==> src/rtl/debounce_bank.sv <==
// Multi-channel input conditioner: per-bit 2-flop synchroniser, stability counter,
// registered edge pulses for buttons and switches, and button auto-repeat.
module debounce_bank #(
    parameter int BTN_N      = 4,
    parameter int SW_N       = 8,
    parameter int STABLE_CYC = 100000,
    parameter int REPEAT_DLY = 50000000,
    parameter int REPEAT_PER = 10000000
) (
    input  logic              clk,
    input  logic              rst_n,
    input  logic [BTN_N-1:0]  button,
    input  logic [SW_N-1:0]   SW,
    output logic [BTN_N-1:0]  btn_level,
    output logic [BTN_N-1:0]  btn_press,
    output logic [BTN_N-1:0]  btn_release,
    output logic [BTN_N-1:0]  btn_repeat,
    output logic [SW_N-1:0]   sw_level,
    output logic [SW_N-1:0]   sw_change
);

    localparam int N  = BTN_N + SW_N;
    localparam int CW = $clog2(STABLE_CYC + 1);
    localparam logic [CW-1:0] CNT_TC = CW'(STABLE_CYC - 1);

    // Buttons occupy the low bits, switches the high bits of every per-channel vector.
    logic [N-1:0]  raw;
    logic [N-1:0]  s1;
    logic [N-1:0]  s2;
    logic [N-1:0]  level;
    logic [N-1:0]  flip;
    logic [CW-1:0] cnt [N];

    assign raw = {SW, button};

    always_ff @(posedge clk or negedge rst_n) begin
        if (!rst_n) begin
            s1 <= '0;
            s2 <= '0;
        end else begin
            s1 <= raw;
            s2 <= s1;
        end
    end

    always_comb begin
        flip = '0;
        for (int i = 0; i < N; i++) begin
            flip[i] = (s2[i] != level[i]) && (cnt[i] == CNT_TC);
        end
    end

    always_ff @(posedge clk or negedge rst_n) begin
        if (!rst_n) begin
            level <= '0;
            for (int i = 0; i < N; i++) begin
                cnt[i] <= '0;
            end
        end else begin
            level <= level ^ flip;
            for (int i = 0; i < N; i++) begin
                if ((s2[i] == level[i]) || flip[i]) begin
                    cnt[i] <= '0;
                end else begin
                    cnt[i] <= cnt[i] + CW'(1);
                end
            end
        end
    end

    // Pulses register on the same edge as the level, so both appear in the same cycle.
    always_ff @(posedge clk or negedge rst_n) begin
        if (!rst_n) begin
            btn_press   <= '0;
            btn_release <= '0;
            sw_change   <= '0;
        end else begin
            btn_press   <= flip[BTN_N-1:0] &  s2[BTN_N-1:0];
            btn_release <= flip[BTN_N-1:0] & ~s2[BTN_N-1:0];
            sw_change   <= flip[N-1:BTN_N];
        end
    end

    assign btn_level = level[BTN_N-1:0];
    assign sw_level  = level[N-1:BTN_N];

    generate
        if (REPEAT_DLY > 0) begin : g_repeat
            localparam int RMAX = (REPEAT_DLY > REPEAT_PER) ? REPEAT_DLY : REPEAT_PER;
            localparam int RW   = $clog2(RMAX + 1);
            localparam logic [RW-1:0] DLY_LD = RW'(REPEAT_DLY - 1);
            localparam logic [RW-1:0] PER_LD = RW'(REPEAT_PER - 1);

            logic [RW-1:0] rep_cnt [BTN_N];

            // Down-counter per button: loaded on press, fires at zero, reloads with the period.
            // A falling flip lands in the clear branch, so no pulse can meet the release.
            always_ff @(posedge clk or negedge rst_n) begin
                if (!rst_n) begin
                    btn_repeat <= '0;
                    for (int i = 0; i < BTN_N; i++) begin
                        rep_cnt[i] <= '0;
                    end
                end else begin
                    for (int i = 0; i < BTN_N; i++) begin
                        if (flip[i] && s2[i]) begin
                            rep_cnt[i]    <= DLY_LD;
                            btn_repeat[i] <= 1'b0;
                        end else if (level[i] && !flip[i]) begin
                            if (rep_cnt[i] == '0) begin
                                rep_cnt[i]    <= PER_LD;
                                btn_repeat[i] <= 1'b1;
                            end else begin
                                rep_cnt[i]    <= rep_cnt[i] - RW'(1);
                                btn_repeat[i] <= 1'b0;
                            end
                        end else begin
                            rep_cnt[i]    <= '0;
                            btn_repeat[i] <= 1'b0;
                        end
                    end
                end
            end
        end else begin : g_no_repeat
            assign btn_repeat = '0;
        end
    endgenerate

endmodule

==> config.mk <==
export PLATFORM = ihp-sg13g2
export DESIGN_NAME = debounce_bank
export DESIGN_NICKNAME = d
export VERILOG_FILES = /design/src/rtl/debounce_bank.sv
export SDC_FILE = /design/constraint.sdc
export NUM_CORES = 1
export LEC_CHECK = 0
export BUFFER_PORTS_ARGS = -buffer_cell sg13g2_buf_2
export CAP_MARGIN = 20
export CORE_ASPECT_RATIO = 0.5
export CORE_UTILIZATION = 40
export DETAILED_ROUTE_END_ITERATION = 10
export PLACE_DENSITY_LB_ADDON = 0.3
export SYNTH_ARGS = -nofsm -noshare
export SYNTH_HDL_FRONTEND = slang
export SYNTH_SLANG_ARGS = --single-unit
==> constraint.sdc <==
create_clock -name clk -period 1.24 [get_ports clk]
set_clock_uncertainty 0.15 [all_clocks]
set_input_delay 0.062 -clock clk [delete_from_list [all_inputs] [get_ports clk]]
set_output_delay 0.062 -clock clk [all_outputs]
set_load 0.02 [all_outputs]
==> ihp-sg13g2_excerpts/config.mk <==
# Some lines of ihp-sg13g2/config.mk
# A value set with ?= is a default, which the design's own settings replace.
export DONT_USE_CELLS += \
sg13g2_lgcp_1 \
sg13g2_sighold \
sg13g2_slgcp_1 \
sg13g2_dfrbp_2
export IO_PLACER_V ?= Metal2
export IO_PLACER_H ?= Metal3
export CORE_MARGIN ?= 17.5
export PLACE_DENSITY ?= 0.65
export MIN_ROUTING_LAYER    ?= Metal2
export MAX_ROUTING_LAYER    ?= Metal5
==> ihp-sg13g2_excerpts/tech.lef <==
# Some lines of ihp-sg13g2/lef/sg13g2_tech.lef
LAYER Metal1
  TYPE ROUTING ;
  DIRECTION HORIZONTAL ;
  PITCH 0.42 ;
  WIDTH 0.16 ;
END Metal1
LAYER Metal2
  TYPE ROUTING ;
  DIRECTION VERTICAL ;
  PITCH 0.48 ;
  WIDTH 0.20 ;
END Metal2
LAYER Metal3
  TYPE ROUTING ;
  DIRECTION HORIZONTAL ;
  PITCH 0.42 ;
  WIDTH 0.20 ;
END Metal3
LAYER Metal4
  TYPE ROUTING ;
  DIRECTION VERTICAL ;
  PITCH 0.48 ;
  WIDTH 0.20 ;
END Metal4
LAYER Metal5
  TYPE ROUTING ;
  DIRECTION HORIZONTAL ;
  PITCH 0.42 ;
  WIDTH 0.20 ;
END Metal5
# Some lines of ihp-sg13g2/lef/sg13g2_stdcell.lef
SITE CoreSite
  CLASS CORE ;
  SIZE 0.48 BY 3.78 ;
END CoreSite
==> ihp-sg13g2_excerpts/setRC.tcl <==
# Some lines of ihp-sg13g2/setRC.tcl
# kohm/um and pF/um, for estimates until the routed wires are extracted.
set_layer_rc -layer Metal2 -resistance 2.53519E-03 -capacitance 1.69121E-04
set_layer_rc -layer Metal3 -resistance 1.54329E-03 -capacitance 1.82832E-04
set_layer_rc -layer Metal4 -resistance 6.31424E-04 -capacitance 1.66454E-04
set_layer_rc -layer Metal5 -resistance 6.84051E-04 -capacitance 8.57431E-05
set_wire_rc -signal -resistance 2.07259E-03 -capacitance 1.73072E-04
set_wire_rc -clock -resistance 2.48603E-03 -capacitance 1.44812E-04
==> ihp-sg13g2_excerpts/cells.lib <==
/* Parts of the Liberty data used for synthesis and timing (excerpt, values as in the source). It
   holds, for a selection of cell families, the type with the most instances after synthesis of the
   first run. It also covers part of the worst setup path after layout of the first run. Delay
   tables are given for some arcs of that path, cut to the rows and columns near its slews and
   loads. The other tables are samples, cut to their first index points. Everything else is left
   out. */
/* ihp-sg13g2/lib/sg13g2_stdcell_typ_1p20V_25C.lib */
library (sg13g2_stdcell_typ_1p20V_25C) {
  delay_model : table_lookup;
  capacitive_load_unit (1,pf);
  leakage_power_unit : "1pW";
  time_unit : "1ns";
  voltage_unit : "1V";
  nom_temperature : 25;
  nom_voltage : 1.2;
  operating_conditions (sg13g2_stdcell_typ_1p20V_25C) {
    process : 1;
    temperature : 25;
    voltage : 1.2;
  }
  lu_table_template (TIMING_DELAY_7x7ds1) {
    variable_1 : input_net_transition;
    variable_2 : total_output_net_capacitance;
  }
  power_lut_template (passive_POWER_7x1ds1) {
    variable_1 : input_transition_time;
  }
  cell (sg13g2_buf_1) {
    area : 7.2576;
    pin (X) {
      direction : "output";
      function : "A";
      max_capacitance : 0.3;
      timing () {
        related_pin : "A";
        timing_sense : positive_unate;
        timing_type : combinational;
        cell_rise (TIMING_DELAY_7x7ds1) {
          index_1 ("0.0966, 0.174");
          index_2 ("0.001, 0.0234");
          values ( \
            "0.0829743, 0.149228", \
            "0.103788, 0.170779" \
          );
        }
      }
    }
    pin (A) {
      direction : "input";
      capacitance : 0.00226339;
    }
  }
  cell (sg13g2_buf_2) {
    area : 9.072;
    pin (X) {
      direction : "output";
      function : "A";
      max_capacitance : 0.6;
      timing () {
        related_pin : "A";
        timing_sense : positive_unate;
        timing_type : combinational;
        cell_rise (TIMING_DELAY_7x7ds1) {
          index_1 ("0.0966, 0.174, 0.3294");
          index_2 ("0.001, 0.0468");
          values ( \
            "0.0935084, 0.164723", \
            "0.117733, 0.190429", \
            "0.152792, 0.229717" \
          );
        }
      }
    }
    pin (A) {
      direction : "input";
      capacitance : 0.00261926;
    }
  }
  cell (sg13g2_dfrbpq_1) {
    area : 48.9888;
    cell_leakage_power : 510.516;
    pin (Q) {
      direction : "output";
      function : "IQ";
      max_capacitance : 0.3;
      timing () {
        related_pin : "CLK";
        timing_sense : non_unate;
        timing_type : rising_edge;
        cell_fall (TIMING_DELAY_7x7ds1) {
          index_1 ("0.0186, 0.0966, 0.174");
          index_2 ("0.001, 0.0234");
          values ( \
            "0.154285, 0.209118", \
            "0.191894, 0.246853", \
            "0.217177, 0.272107" \
          );
        }
      }
    }
    pin (CLK) {
      direction : "input";
      capacitance : 0.00276968;
      internal_power () {
        rise_power (passive_POWER_7x1ds1) {
          index_1 ("0.0186, 0.0966");
          values ( \
            "0.0110468, 0.0106605" \
          );
        }
      }
    }
    pin (D) {
      direction : "input";
      capacitance : 0.00141962;
    }
    pin (RESET_B) {
      direction : "input";
      capacitance : 0.00508666;
    }
    ff (IQ,IQN) {
      clear : "RESET_B'";
      clocked_on : "CLK";
      next_state : "D";
    }
  }
  cell (sg13g2_nand2_1) {
    area : 7.2576;
    cell_leakage_power : 81.2456;
    pin (Y) {
      direction : "output";
      function : "!(A*B)";
      max_capacitance : 0.3;
    }
    pin (A) {
      direction : "input";
      capacitance : 0.00288593;
    }
    pin (B) {
      direction : "input";
      capacitance : 0.00297812;
    }
  }
  cell (sg13g2_nand3b_1) {
    area : 12.7008;
    pin (Y) {
      direction : "output";
      function : "!(!A_N*B*C)";
      max_capacitance : 0.3;
      timing () {
        related_pin : "C";
        timing_sense : negative_unate;
        timing_type : combinational;
        cell_fall (TIMING_DELAY_7x7ds1) {
          index_1 ("0.0186, 0.0966, 0.174");
          index_2 ("0.001, 0.0234");
          values ( \
            "0.0602347, 0.196311", \
            "0.0852217, 0.226951", \
            "0.10193, 0.253028" \
          );
        }
      }
    }
    pin (A_N) {
      direction : "input";
      capacitance : 0.00222256;
    }
    pin (B) {
      direction : "input";
      capacitance : 0.00297309;
    }
    pin (C) {
      direction : "input";
      capacitance : 0.00298984;
    }
  }
  cell (sg13g2_nor2_1) {
    area : 7.2576;
    cell_leakage_power : 82.9235;
    pin (Y) {
      direction : "output";
      function : "!(A+B)";
      max_capacitance : 0.3;
    }
    pin (A) {
      direction : "input";
      capacitance : 0.00304068;
    }
    pin (B) {
      direction : "input";
      capacitance : 0.00291906;
    }
  }
  cell (sg13g2_nor2b_2) {
    area : 12.7008;
    pin (Y) {
      direction : "output";
      function : "!(A+!B_N)";
      max_capacitance : 0.6;
      timing () {
        related_pin : "A";
        timing_sense : negative_unate;
        timing_type : combinational;
        cell_fall (TIMING_DELAY_7x7ds1) {
          index_1 ("0.0186, 0.0966, 0.174");
          index_2 ("0.001, 0.0468");
          values ( \
            "0.0200522, 0.0762119", \
            "0.0392955, 0.122412", \
            "0.0494213, 0.157155" \
          );
        }
      }
    }
    pin (A) {
      direction : "input";
      capacitance : 0.00567165;
    }
    pin (B_N) {
      direction : "input";
      capacitance : 0.00268047;
    }
  }
  cell (sg13g2_o21ai_1) {
    area : 9.072;
    cell_leakage_power : 126.64;
    pin (Y) {
      direction : "output";
      function : "!((A1+A2)*B1)";
      max_capacitance : 0.3;
    }
    pin (A1) {
      direction : "input";
      capacitance : 0.00337155;
    }
    pin (A2) {
      direction : "input";
      capacitance : 0.0033406;
    }
    pin (B1) {
      direction : "input";
      capacitance : 0.00320963;
    }
  }
  cell (sg13g2_xnor2_1) {
    area : 14.5152;
    cell_leakage_power : 194.767;
    pin (Y) {
      direction : "output";
      function : "!(A^B)";
      max_capacitance : 0.3;
    }
    pin (A) {
      direction : "input";
      capacitance : 0.00562179;
    }
    pin (B) {
      direction : "input";
      capacitance : 0.00508831;
    }
  }
}
Word-level counts from Yosys, hierarchy flattened. Cells that the tools add are included.

$add $sub $neg: 16. Multiply operators: 0. Div/mod/pow operators: 0. Magnitude comparators: 0. Equality and inequality tests: 36. Shift-type cells: 0. Mux-type cells: 36. Bitwise gates (word level): 4. Reductions and logical operators: 40.

Operator list (number): 26-bit two-way mux (12); 17-bit by 1-bit adder with 17-bit output (second input constant) (12); 17-bit equality test (second input constant) (12); 17-bit two-way mux (12); 26-bit logical NOT (4); 26-bit by 1-bit subtractor with 26-bit output (second input constant) (4); 1-bit logical AND (20); 1-bit equality test (12); 1-bit logical OR (12); 1-bit two-way mux (12); 1-bit != test (12); 12-bit bitwise XOR (1); 4-bit AND (2); 1-bit logical NOT (4); 4-bit inverter (1).

Flip-flop bits (word level): 364. Bits in latches: 0. RAM bits: 0. Memory bits (read-only): 0. Bits of input ports: 14. Output and inout bits: 32. Word-level logic and storage cells: 155. Memories: 0.

Longest topological paths before layout. Gate-level depths: netlist of the first run.

Depth in word-level cells: 6. Depth in mapped cells: 9. Depth with buffers taken out: 5.

Worst setup path after synthesis of the first run. OpenSTA, ideal clock, no wires.

Path type: flip-flop to flip-flop. From: register level[1]. To: register g_repeat.rep_cnt[77] in the netlist's numbering. Setup time: 129 ps. Data arrival time: 1081 ps. Required time: 961 ps. Slack: -119 ps. Cell stages (with the launch flop): 9. Path buffers: 3. Clock period less this slack: 1359 ps. Path through: dfrbpq_1 xnor2_1 nor4_1 nand4_1 buf_2 or2_1 buf_1 buf_4 o21ai_1.

Longest elaborated chain between the ends: 6. Elaborated cells on any way between the ends: 7. Those cells by class: 1 x eq/ne; 2 x mux; 4 x reduce/logical.

RTL lines: start, declared (line 30) `logic [N-1:0] level;`; start signal, assigned (line 60) `level <= level ^ flip;`; 1-bit != test (line 49) `flip[i] = (s2[i] != level[i]) && (cnt[i] == CNT_TC);`; 1-bit logical AND (line 49); 1-bit logical NOT (line 109) `end else if (level[i] && !flip[i]) begin`; 1-bit logical AND (line 109); 26-bit two-way mux (line 109); 26-bit two-way mux * (line 106) `if (flip[i] && s2[i]) begin`; end signal, assigned by index (line 114) `rep_cnt[i] <= rep_cnt[i] - RW'(1);`; end, declared (line 94) `logic [RW-1:0] rep_cnt [BTN_N];`.

Every way passes the cells marked *; elsewhere a longest branch is shown, timed or not.

Final worst setup path of the first run.
From: register g_repeat.rep_cnt[33] in the netlist's numbering. To: register g_repeat.rep_cnt[44] in the netlist's numbering.

Longest elaborated chain between the ends: 4. Elaborated cells on any way between the ends: 5. Those cells by class: 1 x add/sub; 3 x mux; 1 x reduce/logical.

RTL lines: 26-bit by 1-bit subtractor with 26-bit output / 26-bit logical NOT (equally long branches) (line 114, 110); 26-bit two-way mux * (line 110) `if (rep_cnt[i] == '0) begin`; 26-bit two-way mux * (line 109); 26-bit two-way mux * (line 106).

Marked as above.

Use of the excerpt's cells after synthesis of the first run.
Instances and area: dfrbpq_1 (number 364, area 17831.9 µm²); nor2_1 (number 269, area 1952.3 µm²); xnor2_1 (number 154, area 2235.3 µm²); o21ai_1 (number 99, area 898.1 µm²); nand2_1 (number 89, area 645.9 µm²); buf_2 (number 32, area 290.3 µm²); buf_1 (number 27, area 196.0 µm²); nand3b_1 (number 1, area 12.7 µm²); other types (23) (number 576, area 6517.3 µm²); total (number 1611, area 30579.9 µm²).

Worst setup path after layout of the first run, arc by arc. Loads are pin plus wire capacitance. Wire resistance can move a delay away from a plain table lookup.

Path type: flip-flop to flip-flop. Launch clock arrival: 0.2760 ns.

Arc by arc: dfrbpq_1 (pins CLK->Q, transitions rise->fall, input wire delay 0.0000 ns, input transition 0.0246 ns, output load 0.0101 pF, cell delay 0.1794 ns); nor4_2 (pins A->Y, transitions fall->rise, input wire delay 0.0001 ns, input transition 0.0395 ns, output load 0.0153 pF, cell delay 0.2037 ns); buf_2 (pins A->X, transitions rise->rise, input wire delay 0.0002 ns, input transition 0.1829 ns, output load 0.0133 pF, cell delay 0.1392 ns); nand3b_1 (pins C->Y, transitions rise->fall, input wire delay 0.0001 ns, input transition 0.0437 ns, output load 0.0058 pF, cell delay 0.0975 ns); buf_4 (pins A->X, transitions fall->fall, input wire delay 0.0000 ns, input transition 0.0738 ns, output load 0.0352 pF, cell delay 0.1126 ns); buf_1 (pins A->X, transitions fall->fall, input wire delay 0.0007 ns, input transition 0.0415 ns, output load 0.0067 pF, cell delay 0.0764 ns); nor3_2 (pins C->Y, transitions fall->rise, input wire delay 0.0001 ns, input transition 0.0305 ns, output load 0.0105 pF, cell delay 0.0928 ns); buf_1 (pins A->X, transitions rise->rise, input wire delay 0.0001 ns, input transition 0.1001 ns, output load 0.0100 pF, cell delay 0.1105 ns); nor2b_2 (pins A->Y, transitions rise->fall, input wire delay 0.0001 ns, input transition 0.0511 ns, output load 0.0114 pF, cell delay 0.0434 ns); nor2_2 (pins A->Y, transitions fall->rise, input wire delay 0.0002 ns, input transition 0.0355 ns, output load 0.0027 pF, cell delay 0.0497 ns).

Data arrival time: 1.3828 ns. Required time: 1.2506 ns. Slack: -0.1322 ns.

==> summary.txt, run 1 <==
GRT
  – Largest net degree at the start of global routing: 9
  – GRT Total Usage: 6.193%
  – Initial antenna violation count: 0
  – Grt ovf: 0
  – First-pass GRT wire length: 78.44 mm
  – Number of global-route vias before repair: 13140

Timing
  – Min Tclk post-route: 1372 ps
  – Setup Viol. Count Final: 139
  – Slew HR: 90.96%
  – Slew Viols, Final: 0
  – Hold Slack: 39.87 ps
  – Final period utilization: 110.7%
  – Final hold vios: 0
  – Actual slew at the worst max-slew pin: 226.7 ps
  – Setup slack after layout: -132.2 ps
  – Unrepaired setup endpoints after global routing: true
  – Max-fanout violation count: 0
  – Maximum clock frequency: 0.7287 GHz

Final layout
  – Fill count: 3942
  – Design area: 40620 um2
  – Share of layout cells above drive strength 1: 27.11%
  – Syn-to-layout area delta: 32.83%
  – Number of inserted diodes: 0
  – Layout Utilization: 53.93%
  – # nets final: 2285

Drt
  – Initial drt markers: 449
  – Antenna Violating Nets Remaining: 0
  – Routed wl Metal4: 606 um
  – Drt wl/cell: 20.95 um
  – Vias per cell: 5.548
  – Metal2 wire length: 27.83 mm
  – Metal3 WL: 19.16 mm
  – First-pass DRT Iterations: 4
  – # DRC: 0
  – Routed wire length: 47.60 mm
  – Via count: 12600

Flow run
  – Max_cap viols: 0

Floorplanning
  – Die X: 426.0 um
  – Initial core utilization: 40.60%
  – CORE AREA: 75320 um2
  – Row Count: 51
  – DIE HEIGHT: 230.5 um
  – I/O pin count: 46
  – Die Area: 98200 um2
  – Tapcells: 0

Clocking
  – Worst skew pair latency: 280 ps
  – H-Tree Depth: 3
  – Total CTS buffers: 55
  – Clock sink count: 364
  – Reg clk slew, reported paths: 20 ps
  – CTS tree: built
  – Clk buf depth: 3
  – Root Driver: buf_16

Setup path
  – Critical path class: flip-flop to flip-flop
  – CP Data Required Time: 1250 ps
  – Maximum fanout along the worst path: 7
  – Setup crit start kind: flip-flop
  – Setup crit end kind: flip-flop
  – Arr. time, crit path: 1380 ps

Logic synthesis
  – Synth Register Bits: 364
  – Synth Instances: 1611
  – Sequential area share after synthesis: 58.31%
  – Top_reg_cell synth: dfrbpq_1
  – Number of synthesis warnings: 1
  – Syn Std Cell Area: 30580 um2
  – Top cell type's share of synthesized area: 58.31%
  – Synth top area cells: dfrbpq_1 (58%), xnor2_1 (7.3%), nor2_1 (6.4%), xor2_1 (5.9%), o21ai_1 (2.9%)
  – Syn_nets: 1625
  – Synth Area per Inst: 18.98 um2
  – Synth cell types: 31
  – Yosys top cell by area: dfrbpq_1

Pwr
  – Power per cell area: 661.3 nW/um2
  – Leak Pwr: 2.487 uW
  – Peak VDD IR: 0.01460 V
  – Tot Pwr: 26860 uW

Placement
  – Number of port buffers: 45
  – HPWL Detailed: 32.46 mm
  – Pre-CTS WS: -139.6 ps
  – RePlAce Congestion: 0.4461
  – Cell Area, Placed: 35150 um2

Min path
  – HP Class: flip-flop to flip-flop

Status
  – Status: finished with violations
  – Failing checks: setup timing
==> layout make-up <==
cell class	instances	area (um2)	area share, %
Sequential cell	364	17900	44.07
Multi-Input combinational cell	1111	12810	31.53
Timing Repair Buffer	689	7025	17.30
Clock buffer	57	2586	6.365
Inverter	50	290.3	0.7147
Clock inverter	1	10.89	0.02680
==> what timing repair did <==
| item | 4_1_cts | 5_1_grt |
|---|---|---|
| endpoints found under the hold margin | 12 | 0 |
| hold buffers | 12 | 0 |
| setup buffers | 64 | 56 |
| gates resized for setup | 157 | 203 |
| pin swaps | 125 | 171 |
| setup endpoints to repair | 218 | 300 |
==> flip-flops by register name, indices dropped and copies added (netlist names) <==
name and cells:
cnt 204, g_repeat.rep_cnt 104, level 12, s1 12, s2 12, sw_change 8
btn_press 4, btn_release 4, btn_repeat 4
==> per-stage QoR <==
stage | std cells | setup TNS, ps
floorplan | 1611 | -2982
detailed placement | 2092 | -8206
global route | 2272 | -27200
CTS | 2224 | -6203
finish | 2272 | -6938
global placement | 2092 | -6368
==> worst max-delay path, cell delays in order, from the launching register on <==
cell and delay [ps]:
dfrbpq_1 180, nor4_2 200, buf_2 140, nand3b_1 100, buf_4 110, buf_1 80
nor3_2 90, buf_1 110, nor2b_2 40, nor2_2 50
==> cell families (layout without fill, tap and decap cells) <==
kind of cell    Yosys count  count (layout)  share of synthesized area [%]
simple gates            716             716                          21.00
flops                   364             364                          58.31
xor+xnor                279             279                          13.24
buf+inv                 136             797                          3.940
compound gates          116             116                          3.501
==> path summary, 6_finish.rpt <==
check | cells past startpoint | startpoint | end | slack [ps]
min | 0 | s1[1] | s2[1] | 40
min reg2reg | 0 | s1[1] | s2[1] | 40
max | 9 | g_repeat.rep_cnt[33] | g_repeat.rep_cnt[44] | -130
max reg2reg | 9 | g_repeat.rep_cnt[33] | g_repeat.rep_cnt[44] | -130
max in group asynchronous | 4 | rst_n | s2[3] | 540
min in group asynchronous | 2 | rst_n | cnt[38] | 80
==> placed cells by master, fill, tap and decap left out, types with 4 or more instances in the layout <==
master           n
a21o_2           4
a21oi_2          9
and2_1          14
and3_1           6
and4_1          10
buf_1          423
buf_16          59
buf_2          138
buf_4           30
buf_8           84
dfrbpq_1       326
dfrbpq_2        38
dlygate4sd3_1   12
inv_1           46
inv_4            4
nand2_1         70
nand2_2         22
nand2b_1        10
nand2b_2         4
nand3_1         62
nand4_1         66
nor2_1         136
nor2_2         133
nor2b_1         18
nor2b_2          4
nor3_1          33
nor3_2          21
nor4_1          15
nor4_2          57
o21ai_1         99
or2_1           11
or2_2            4
or3_1           10
or4_1            5
xnor2_1        154
xor2_1         125
==> Yosys cell counts, drive strengths merged, types with 12 or more instances <==
| master | count |
|---|---|
| or2 | 15 |
| inv | 50 |
| xor2 | 125 |
| nand2 | 92 |
| nor3 | 54 |
| and2 | 15 |
| nand3 | 62 |
| nor2 | 269 |
| nor4 | 72 |
| nand4 | 66 |
| nand2b | 14 |
| o21ai | 99 |
| xnor2 | 154 |
| dfrbpq | 364 |
| a21oi | 12 |
| nor2b | 22 |
| buf | 86 |
==> per-layer routing <==
metal / share of wire, % / vias to the layer above / GRT usage (%)
Metal2: 58 / 5445 / 15.67
Metal1: - / 7038 / -
Metal5: 0 / - / 0
Metal3: 40 / 121 / 9.661
Metal4: 1.3 / 0 / 0.02552
==> power breakdown <==
group	switching (uW)	internal (uW)
combinational	368	332
clock	3400	6690
sequential	36.2	16000
total	3800	23100
(Power assumes the default switching activity.)
==> run 2, diff against run 1 <==
- ABC_AREA: not set -> 1
==> run 2 against run 1 <==
The flow still finishes with violations (setup timing). First-iteration DRC count is 25% higher. Critical path depth is 8 higher. Design area increased by 3.5%. Largest power group unchanged.
==> summary.txt, run 2 <==
GRT
  – First-pass GRT wire length: 82.67 mm (+5.4%)
  – Global Route Metal2 Usage: 17.74% (+2.1 points)
  – Metal3 global-route usage: 10.29% (+0.63 points)
  – Number of global-route vias before repair: 14510 (+10%)
  – Metal4 Usage GRT: 0.05367% (+0.028 points)
  – Initial antenna violation count: 0 (unchanged)
  – Grt ovf: 0 (unchanged)
  – GR peak layer: Metal2
  – Largest net degree at the start of global routing: 9 (unchanged)
  – GRT Total Usage: 6.842% (+0.65 points)

Setup path
  – Reg2reg path depth: 17 (+8)
  – CP peak stage delay: 180 ps (-20 ps)
  – Critical path class: flip-flop to flip-flop
  – Arr. time, crit path: 1800 ps (+420 ps)
  – Worst path most repeated cell: buf_1
  – Maximum fanout along the worst path: 3 (-4)
  – Cell Chain, Critical Path: nor2_2 > nand3_1 > nor3_2 > buf_1 > buf_1 > buf_1 > buf_1 > buf_1 > buf_1 > buf_1 > buf_1 > buf_1 > buf_1 > buf_8 > nand3_1 > buf_1 > a21oi_1
  – Setup crit end kind: flip-flop
  – FF-to-FF setup slack: -560 ps (-430 ps)
  – CP Data Required Time: 1240 ps (about the same)
  – Setup crit start kind: flip-flop
  – Critical path's slowest cell: dfrbpq_2

Logic synthesis
  – Top cell type's share of synthesized area: 61.53% (+3.2 points)
  – Dominant cell by count in the synthesized netlist: dfrbpq_1
  – Top post-synthesis cells by count: dfrbpq_1 (364), nor2_1 (313), inv_1 (236)
  – Syn Std Cell Area: 28980 um2 (-5.2%)
  – Synth Register Bits: 364 (unchanged)
  – Synth Area per Inst: 16.83 um2 (-11%)
  – Synth cell types: 26 (-16%)
  – Yosys top cell by area: dfrbpq_1
  – Synth top area cells: dfrbpq_1 (62%), nor2_1 (7.8%), nor3_1 (6.6%), nand2_1 (4.8%), inv_1 (4.4%)
  – Synth Instances: 1722 (+6.9%)
  – Syn_nets: 1736 (+6.8%)
  – Top_reg_cell synth: dfrbpq_1
  – Number of synthesis warnings: 1 (unchanged)
  – Sequential area share after synthesis: 61.53% (+3.2 points)

Floorplanning
  – I/O pin count: 46 (unchanged)
  – DIE HEIGHT: 225.3 um (-2.2%)
  – Die X: 415.7 um (-2.4%)
  – Tapcells: 0 (unchanged)
  – Die Area: 93660 um2 (-4.6%)
  – Row Count: 49 (-3.9%)
  – Initial core utilization: 41.16% (+0.56 points)
  – CORE AREA: 70410 um2 (-6.5%)

Timing
  – Slew HR: 87.87% (-3.1 points)
  – Min Tclk post-route: 1799 ps (+426.6 ps)
  – Setup Viol. Count Final: 260 (+87%)
  – Setup slack after layout: -558.8 ps (-426.6 ps)
  – Max-fanout violation count: 0 (unchanged)
  – Maximum clock frequency: 0.5559 GHz (-24%)
  – Unrepaired setup endpoints after global routing: true
  – Final period utilization: 145.1% (+34 points)
  – Final hold vios: 0 (unchanged)
  – Actual slew at the worst max-slew pin: 304.3 ps (+77.54 ps)
  – Hold Slack: 30.95 ps (-8.921 ps)
  – Slew Viols, Final: 0 (unchanged)
  – Post-Route Setup TNS: -60610 ps (-53670 ps)

Final layout
  – Commonest cells after routing, fill and taps aside: buf_1 (613), dfrbpq_1 (327), nor2_1 (207), inv_1 (158), buf_2 (156)
  – Design area: 42030 um2 (+3.5%)
  – Share of layout cells above drive strength 1: 34.10% (+7.0 points)
  – Syn-to-layout area delta: 45.04%
  – Number of inserted diodes: 0 (unchanged)
  – Commonest non-fill, non-tap cell in the layout: buf_1
  – # nets final: 2632 (+15%)
  – Top reg by flops: cnt
  – Top Registers: cnt: 204 flops, g_repeat.rep_cnt: 104 flops
  – Layout Utilization: 59.70% (+5.8 points)
  – Largest register FFs: 204 (unchanged)
  – Fill count: 3518 (-11%)

Status
  – Status: finished with violations
  – Failing checks: setup timing

Clocking
  – Total CTS buffers: 55 (unchanged)
  – CTS tree: built
  – Worst skew pair latency: 280 ps (about the same)
  – Clk buf depth: 3 (unchanged)
  – Reg clk slew, reported paths: 20 ps (about the same)
  – Clock sink count: 364 (unchanged)
  – Root Driver: buf_16
  – H-Tree Depth: 3 (unchanged)

Pwr
  – Power per cell area: 639.4 nW/um2 (-3.3%)
  – Leak Pwr: 2.107 uW (-15%)
  – Sequential power share: 59.7% (about the same)
  – Logic pwr share: 2.6% (about the same)
  – Switching power total: 3845 uW (+1.1%)
  – Internal power: 23030 uW (-0.12%)
  – Peak VDD IR: 0.01630 V (+12%)
  – Net Sw Frac: 14.31% (+0.15 points)
  – Clock Power Share: 37.7% (about the same)

Drt
  – # DRC: 0 (unchanged)
  – Routed wire length: 50.96 mm (+7.1%)
  – Vias per cell: 5.302 (-4.4%)
  – Via count: 13890 (+10%)
  – Initial drt markers: 561 (+25%)
  – Antenna Violating Nets Remaining: 0 (unchanged)
  – First-pass DRT Iterations: 4 (unchanged)
  – Drt wl/cell: 19.46 um (-7.1%)

Placement
  – HPWL Detailed: 31.47 mm (-3.0%)
  – Number of port buffers: 45 (unchanged)
  – RePlAce Congestion: 0.4408 (-1.2%)
  – Cell Area, Placed: 34830 um2 (-0.91%)

Min path
  – HP Class: primary input to asynchronous set/reset pin

Flow run
  – Max_cap viols: 0 (unchanged)
-- run 2: routing by layer --
layer / vias to the layer above / wire length [um]
Metal1: 7641 / -
Metal2: 6093 / 30720
Metal3: 153 / 19390
Metal4: 0 / 839
Metal5: - / 0
-- run 2: stage by stage --
stage | cells | power (uW) | setup WS (ps)
after global placement | 2335 | 16680 | -448.9
after global routing | 2619 | 27510 | -713.4
after floorplan | 1722 | 16320 | -594.1
final | 2619 | 26880 | -558.8
after detailed placement | 2336 | 16690 | -533.3
after CTS | 2654 | 26880 | -484.1
-- run 2: cell type report --
type / count / area (um2) / area share [%]
sequential: 364 / 17900 / 42.58
multi-input combinational: 1090 / 11810 / 28.09
timing repair buffer: 868 / 8217 / 19.55
clock buffer: 57 / 2586 / 6.151
inverter: 239 / 1513 / 3.600
clock inverter: 1 / 10.89 / 0.02590
-- run 2: critical path, delay by kind of cell (launching register included) --
| family | cells | cell delay [ps] |
|---|---|---|
| AND/OR/NAND/NOR | 4 | 420 |
| buffers and inverters | 12 | 850 |
| flip-flops | 1 | 180 |
| AO/OA/AOI/OAI | 1 | 60 |
-- run 2: path summary, 6_finish.rpt --
check                                          from                   end
worst max-delay path            g_repeat.rep_cnt[0]   g_repeat.rep_cnt[9]
worst min register to register                s1[9]                 s2[9]
min in group clk                              s1[9]                 s2[9]
worst min-delay path                          rst_n          sw_change[7]
worst max register to register  g_repeat.rep_cnt[0]   g_repeat.rep_cnt[9]
max in group asynchronous                     rst_n  g_repeat.rep_cnt[84]
-- run 2: repair_timing --
action | 4_1_cts | 5_1_grt
endpoints found under the hold margin | 12 | 0
hold buffers | 12 | 0
setup endpoints to repair | 252 | 303
setup buffers | 293 | 216
pin swaps | 136 | 126
gates resized for setup | 159 | 379
-- run 2: power by group through the flow --
stage,clock network (uW),logic (uW),registers (uW)
global route,10700,754,16100
detailed placement,0,515,16200
finish,10100,687,16100
floorplan,0,144,16200
global placement,0,512,16200
CTS,10300,581,16000
-- run 2: logic make-up after synthesis --
logic type	synth area share (%)
buf+inv	5.265
xor+xnor	2.705
flops	61.53
simple gates	27.03
compound gates	3.475
==> run 3, diff against run 2 <==
- GPL_TIMING_DRIVEN: not set -> 0
- clock period: 1.24 -> 2 ns (I/O delays scaled with it)
==> run 3 against run 2 <==
The run now ends clean. Non-clock buffer count shrank 576. Core utilization shrank 11 points. Die area is the same. Maximum frequency shrank 6.8%. Clock power shrank 38%. Critical path depth grew 3. Flip-flop and latch count is the same. Critical path type unchanged.
==> summary.txt, run 3 (synthesized netlist as in run 2, its figures left out) <==
Setup path
  – Worst Path Buf+Inv: 14 (+2)
  – Critical path class: flip-flop to flip-flop
  – Worst path most repeated cell: buf_1
  – Setup crit start kind: flip-flop
  – CP Data Required Time: 2010 ps (+770 ps)
  – Setup crit end kind: flip-flop
  – FF-to-FF setup slack: 70 ps (+630 ps)
  – Critical path's slowest cell: dfrbpq_1
  – Maximum fanout along the worst path: 4 (+1)
  – Arr. time, crit path: 1940 ps (+140 ps)
  – CP peak stage delay: 190 ps (about the same)
  – Cell Chain, Critical Path: nand2_1 > nor2b_2 > and2_1 > nand2_2 > buf_1 > buf_1 > buf_1 > buf_1 > buf_1 > buf_1 > buf_1 > buf_1 > buf_1 > buf_1 > buf_1 > buf_1 > buf_1 > buf_1 > nand2_1 > nor2_1
  – Family with the most delay on the worst path: buffers and inverters

Placement
  – HPWL Detailed: 28.43 mm (-9.7%)
  – RePlAce Congestion: 0.4399 (-0.20%)
  – Number of port buffers: 45 (unchanged)
  – Pre-CTS WS: -265.3 ps (+267.9 ps)
  – Cell Area, Placed: 30010 um2 (-14%)
  – Cells after DPL: 1852 (-21%)

Timing
  – Final period utilization: 96.55% (-49 points)
  – Min Tclk post-route: 1931 ps (+132.3 ps)
  – Final hold vios: 0 (unchanged)
  – Max-fanout violation count: 0 (unchanged)
  – Setup Viol. Count Final: 0 (-100%)
  – Hold Slack: 40.72 ps (+9.765 ps)
  – Slew HR: 85.53% (-2.3 points)
  – Actual slew at the worst max-slew pin: 362.8 ps (+58.50 ps)
  – Setup slack after layout: 68.95 ps (+627.7 ps)
  – Slew Viols, Final: 0 (unchanged)
  – Maximum clock frequency: 0.5179 GHz (-6.8%)

Floorplanning
  – Initial core utilization: 41.16% (unchanged)
  – Row Count: 49 (unchanged)
  – I/O pin count: 46 (unchanged)
  – CORE AREA: 70410 um2 (unchanged)
  – Tapcells: 0 (unchanged)
  – Die Area: 93660 um2 (unchanged)
  – DIE HEIGHT: 225.3 um (unchanged)
  – Die X: 415.7 um (unchanged)

Drt
  – Vias per cell: 5.723 (+7.9%)
  – Initial drt markers: 451 (-20%)
  – Antenna Violating Nets Remaining: 0 (unchanged)
  – Via count: 11690 (-16%)
  – Drt wl/cell: 20.50 um (+5.4%)
  – First-pass DRT Iterations: 7 (+3)
  – # DRC: 0 (unchanged)
  – Routed wire length: 41.88 mm (-18%)

Final layout
  – Syn-to-layout area delta: 17.84%
  – Top Registers: cnt: 204 flops, g_repeat.rep_cnt: 104 flops
  – Design area: 34150 um2 (-19%)
  – Post-Layout Cell Count: 2043 (-22%)
  – Seq. cell area: 17840 um2 (-0.34%)
  – Fill count: 3955 (+12%)
  – Number of inserted diodes: 0 (unchanged)
  – Commonest cells after routing, fill and taps aside: dfrbpq_1 (361), nor2_1 (296), inv_1 (234), buf_1 (224), nor3_1 (208)
  – Share of layout cells above drive strength 1: 13.90% (-20 points)
  – # nets final: 2056 (-22%)
  – Largest register FFs: 204 (unchanged)
  – Area of the multi-input gates: 10070 um2 (-15%)
  – Layout Utilization: 48.50% (-11 points)
  – Top reg by flops: cnt
  – Commonest non-fill, non-tap cell in the layout: dfrbpq_1

Clocking
  – Root Driver: buf_16
  – Clock sink count: 364 (unchanged)
  – Total CTS buffers: 55 (unchanged)
  – Worst skew pair latency: 280 ps (about the same)
  – H-Tree Depth: 3 (unchanged)
  – CTS tree: built
  – Clk buf depth: 3 (unchanged)
  – Reg clk slew, reported paths: 20 ps (about the same)

GRT
  – GRT Total Usage: 5.713% (-1.1 points)
  – Largest net degree at the start of global routing: 9 (unchanged)
  – Number of global-route vias before repair: 11740 (-19%)
  – First-pass GRT wire length: 67.82 mm (-18%)
  – Initial antenna violation count: 0 (unchanged)
  – Grt ovf: 0 (unchanged)

Pwr
  – Power per cell area: 481.3 nW/um2 (-25%)
  – Peak VDD IR: 0.01627 V (-0.16%)
  – Leak Pwr: 2.474 uW (+17%)

Flow run
  – Max_cap viols: 0 (unchanged)

Status
  – Status: finished, final reports clean

Min path
  – HP Class: flip-flop to flip-flop
==> run 3: cell count changes in the layout (fill, tap and decap cells not counted), moves of 89 or more <==
cell    previous run  this run
nor2_2           109        20
nor2_1           207       296
buf_1            613       224
nor3_1            88       208
nor3_2           143        23
buf_2            156        54
==> run 3: per-layer routing <==
metal | routed length (um) | GRT usage (%) | part of all wire, %
Metal2 | 23210 | 13.62 | 55
Metal3 | 18150 | 9.583 | 43
Metal4 | 524 | 0 | 1.3
Metal5 | 0 | 0 | 0
==> run 3: layout make-up <==
| class | instances | area share (%) |
|---|---|---|
| Buffer | 28 | 0.6481 |
| Clock buffer | 57 | 7.571 |
| Clock inverter | 1 | 0.03188 |
| Inverter | 239 | 3.836 |
| Multi-Input combinational cell | 1090 | 29.48 |
| Sequential cell | 364 | 52.23 |
| Timing Repair Buffer | 264 | 6.205 |
==> run 3: path summary, 6_finish.rpt <==
| kind | start | cells after the start | to |
|---|---|---|---|
| setup / recovery | cnt[51] | 20 | cnt[55] |
| max in group asynchronous | rst_n | 5 | s1[7] |
| setup reg to reg | cnt[51] | 20 | cnt[55] |
| min in group asynchronous | rst_n | 3 | cnt[161] |
| hold reg to reg | s1[6] | 0 | s2[6] |
| hold / removal | s1[6] | 0 | s2[6] |
==> run 3: report_power, final <==
| part | switching (uW) | internal (uW) |
|---|---|---|
| Sequential | 21.6 | 9920 |
| Combinational | 172 | 77.7 |
| Clock | 2100 | 4150 |
| Total | 2290 | 14100 |
==> run 3: metrics by stage <==
stage	power (uW)	TNS, ps
floorplan	10100	0
detailed placement	10260	-10440
global placement	10340	-1043580
finish	16440	0
global route	16840	-658.5
CTS	16560	0
==> run 3: what timing repair did <==
action	4_1_cts	5_1_grt
setup buffers	48	80
pin swaps	17	43
hold endpoints to repair	12	0
resized for setup	37	87
setup endpoints to repair	79	132
hold buffers	12	0
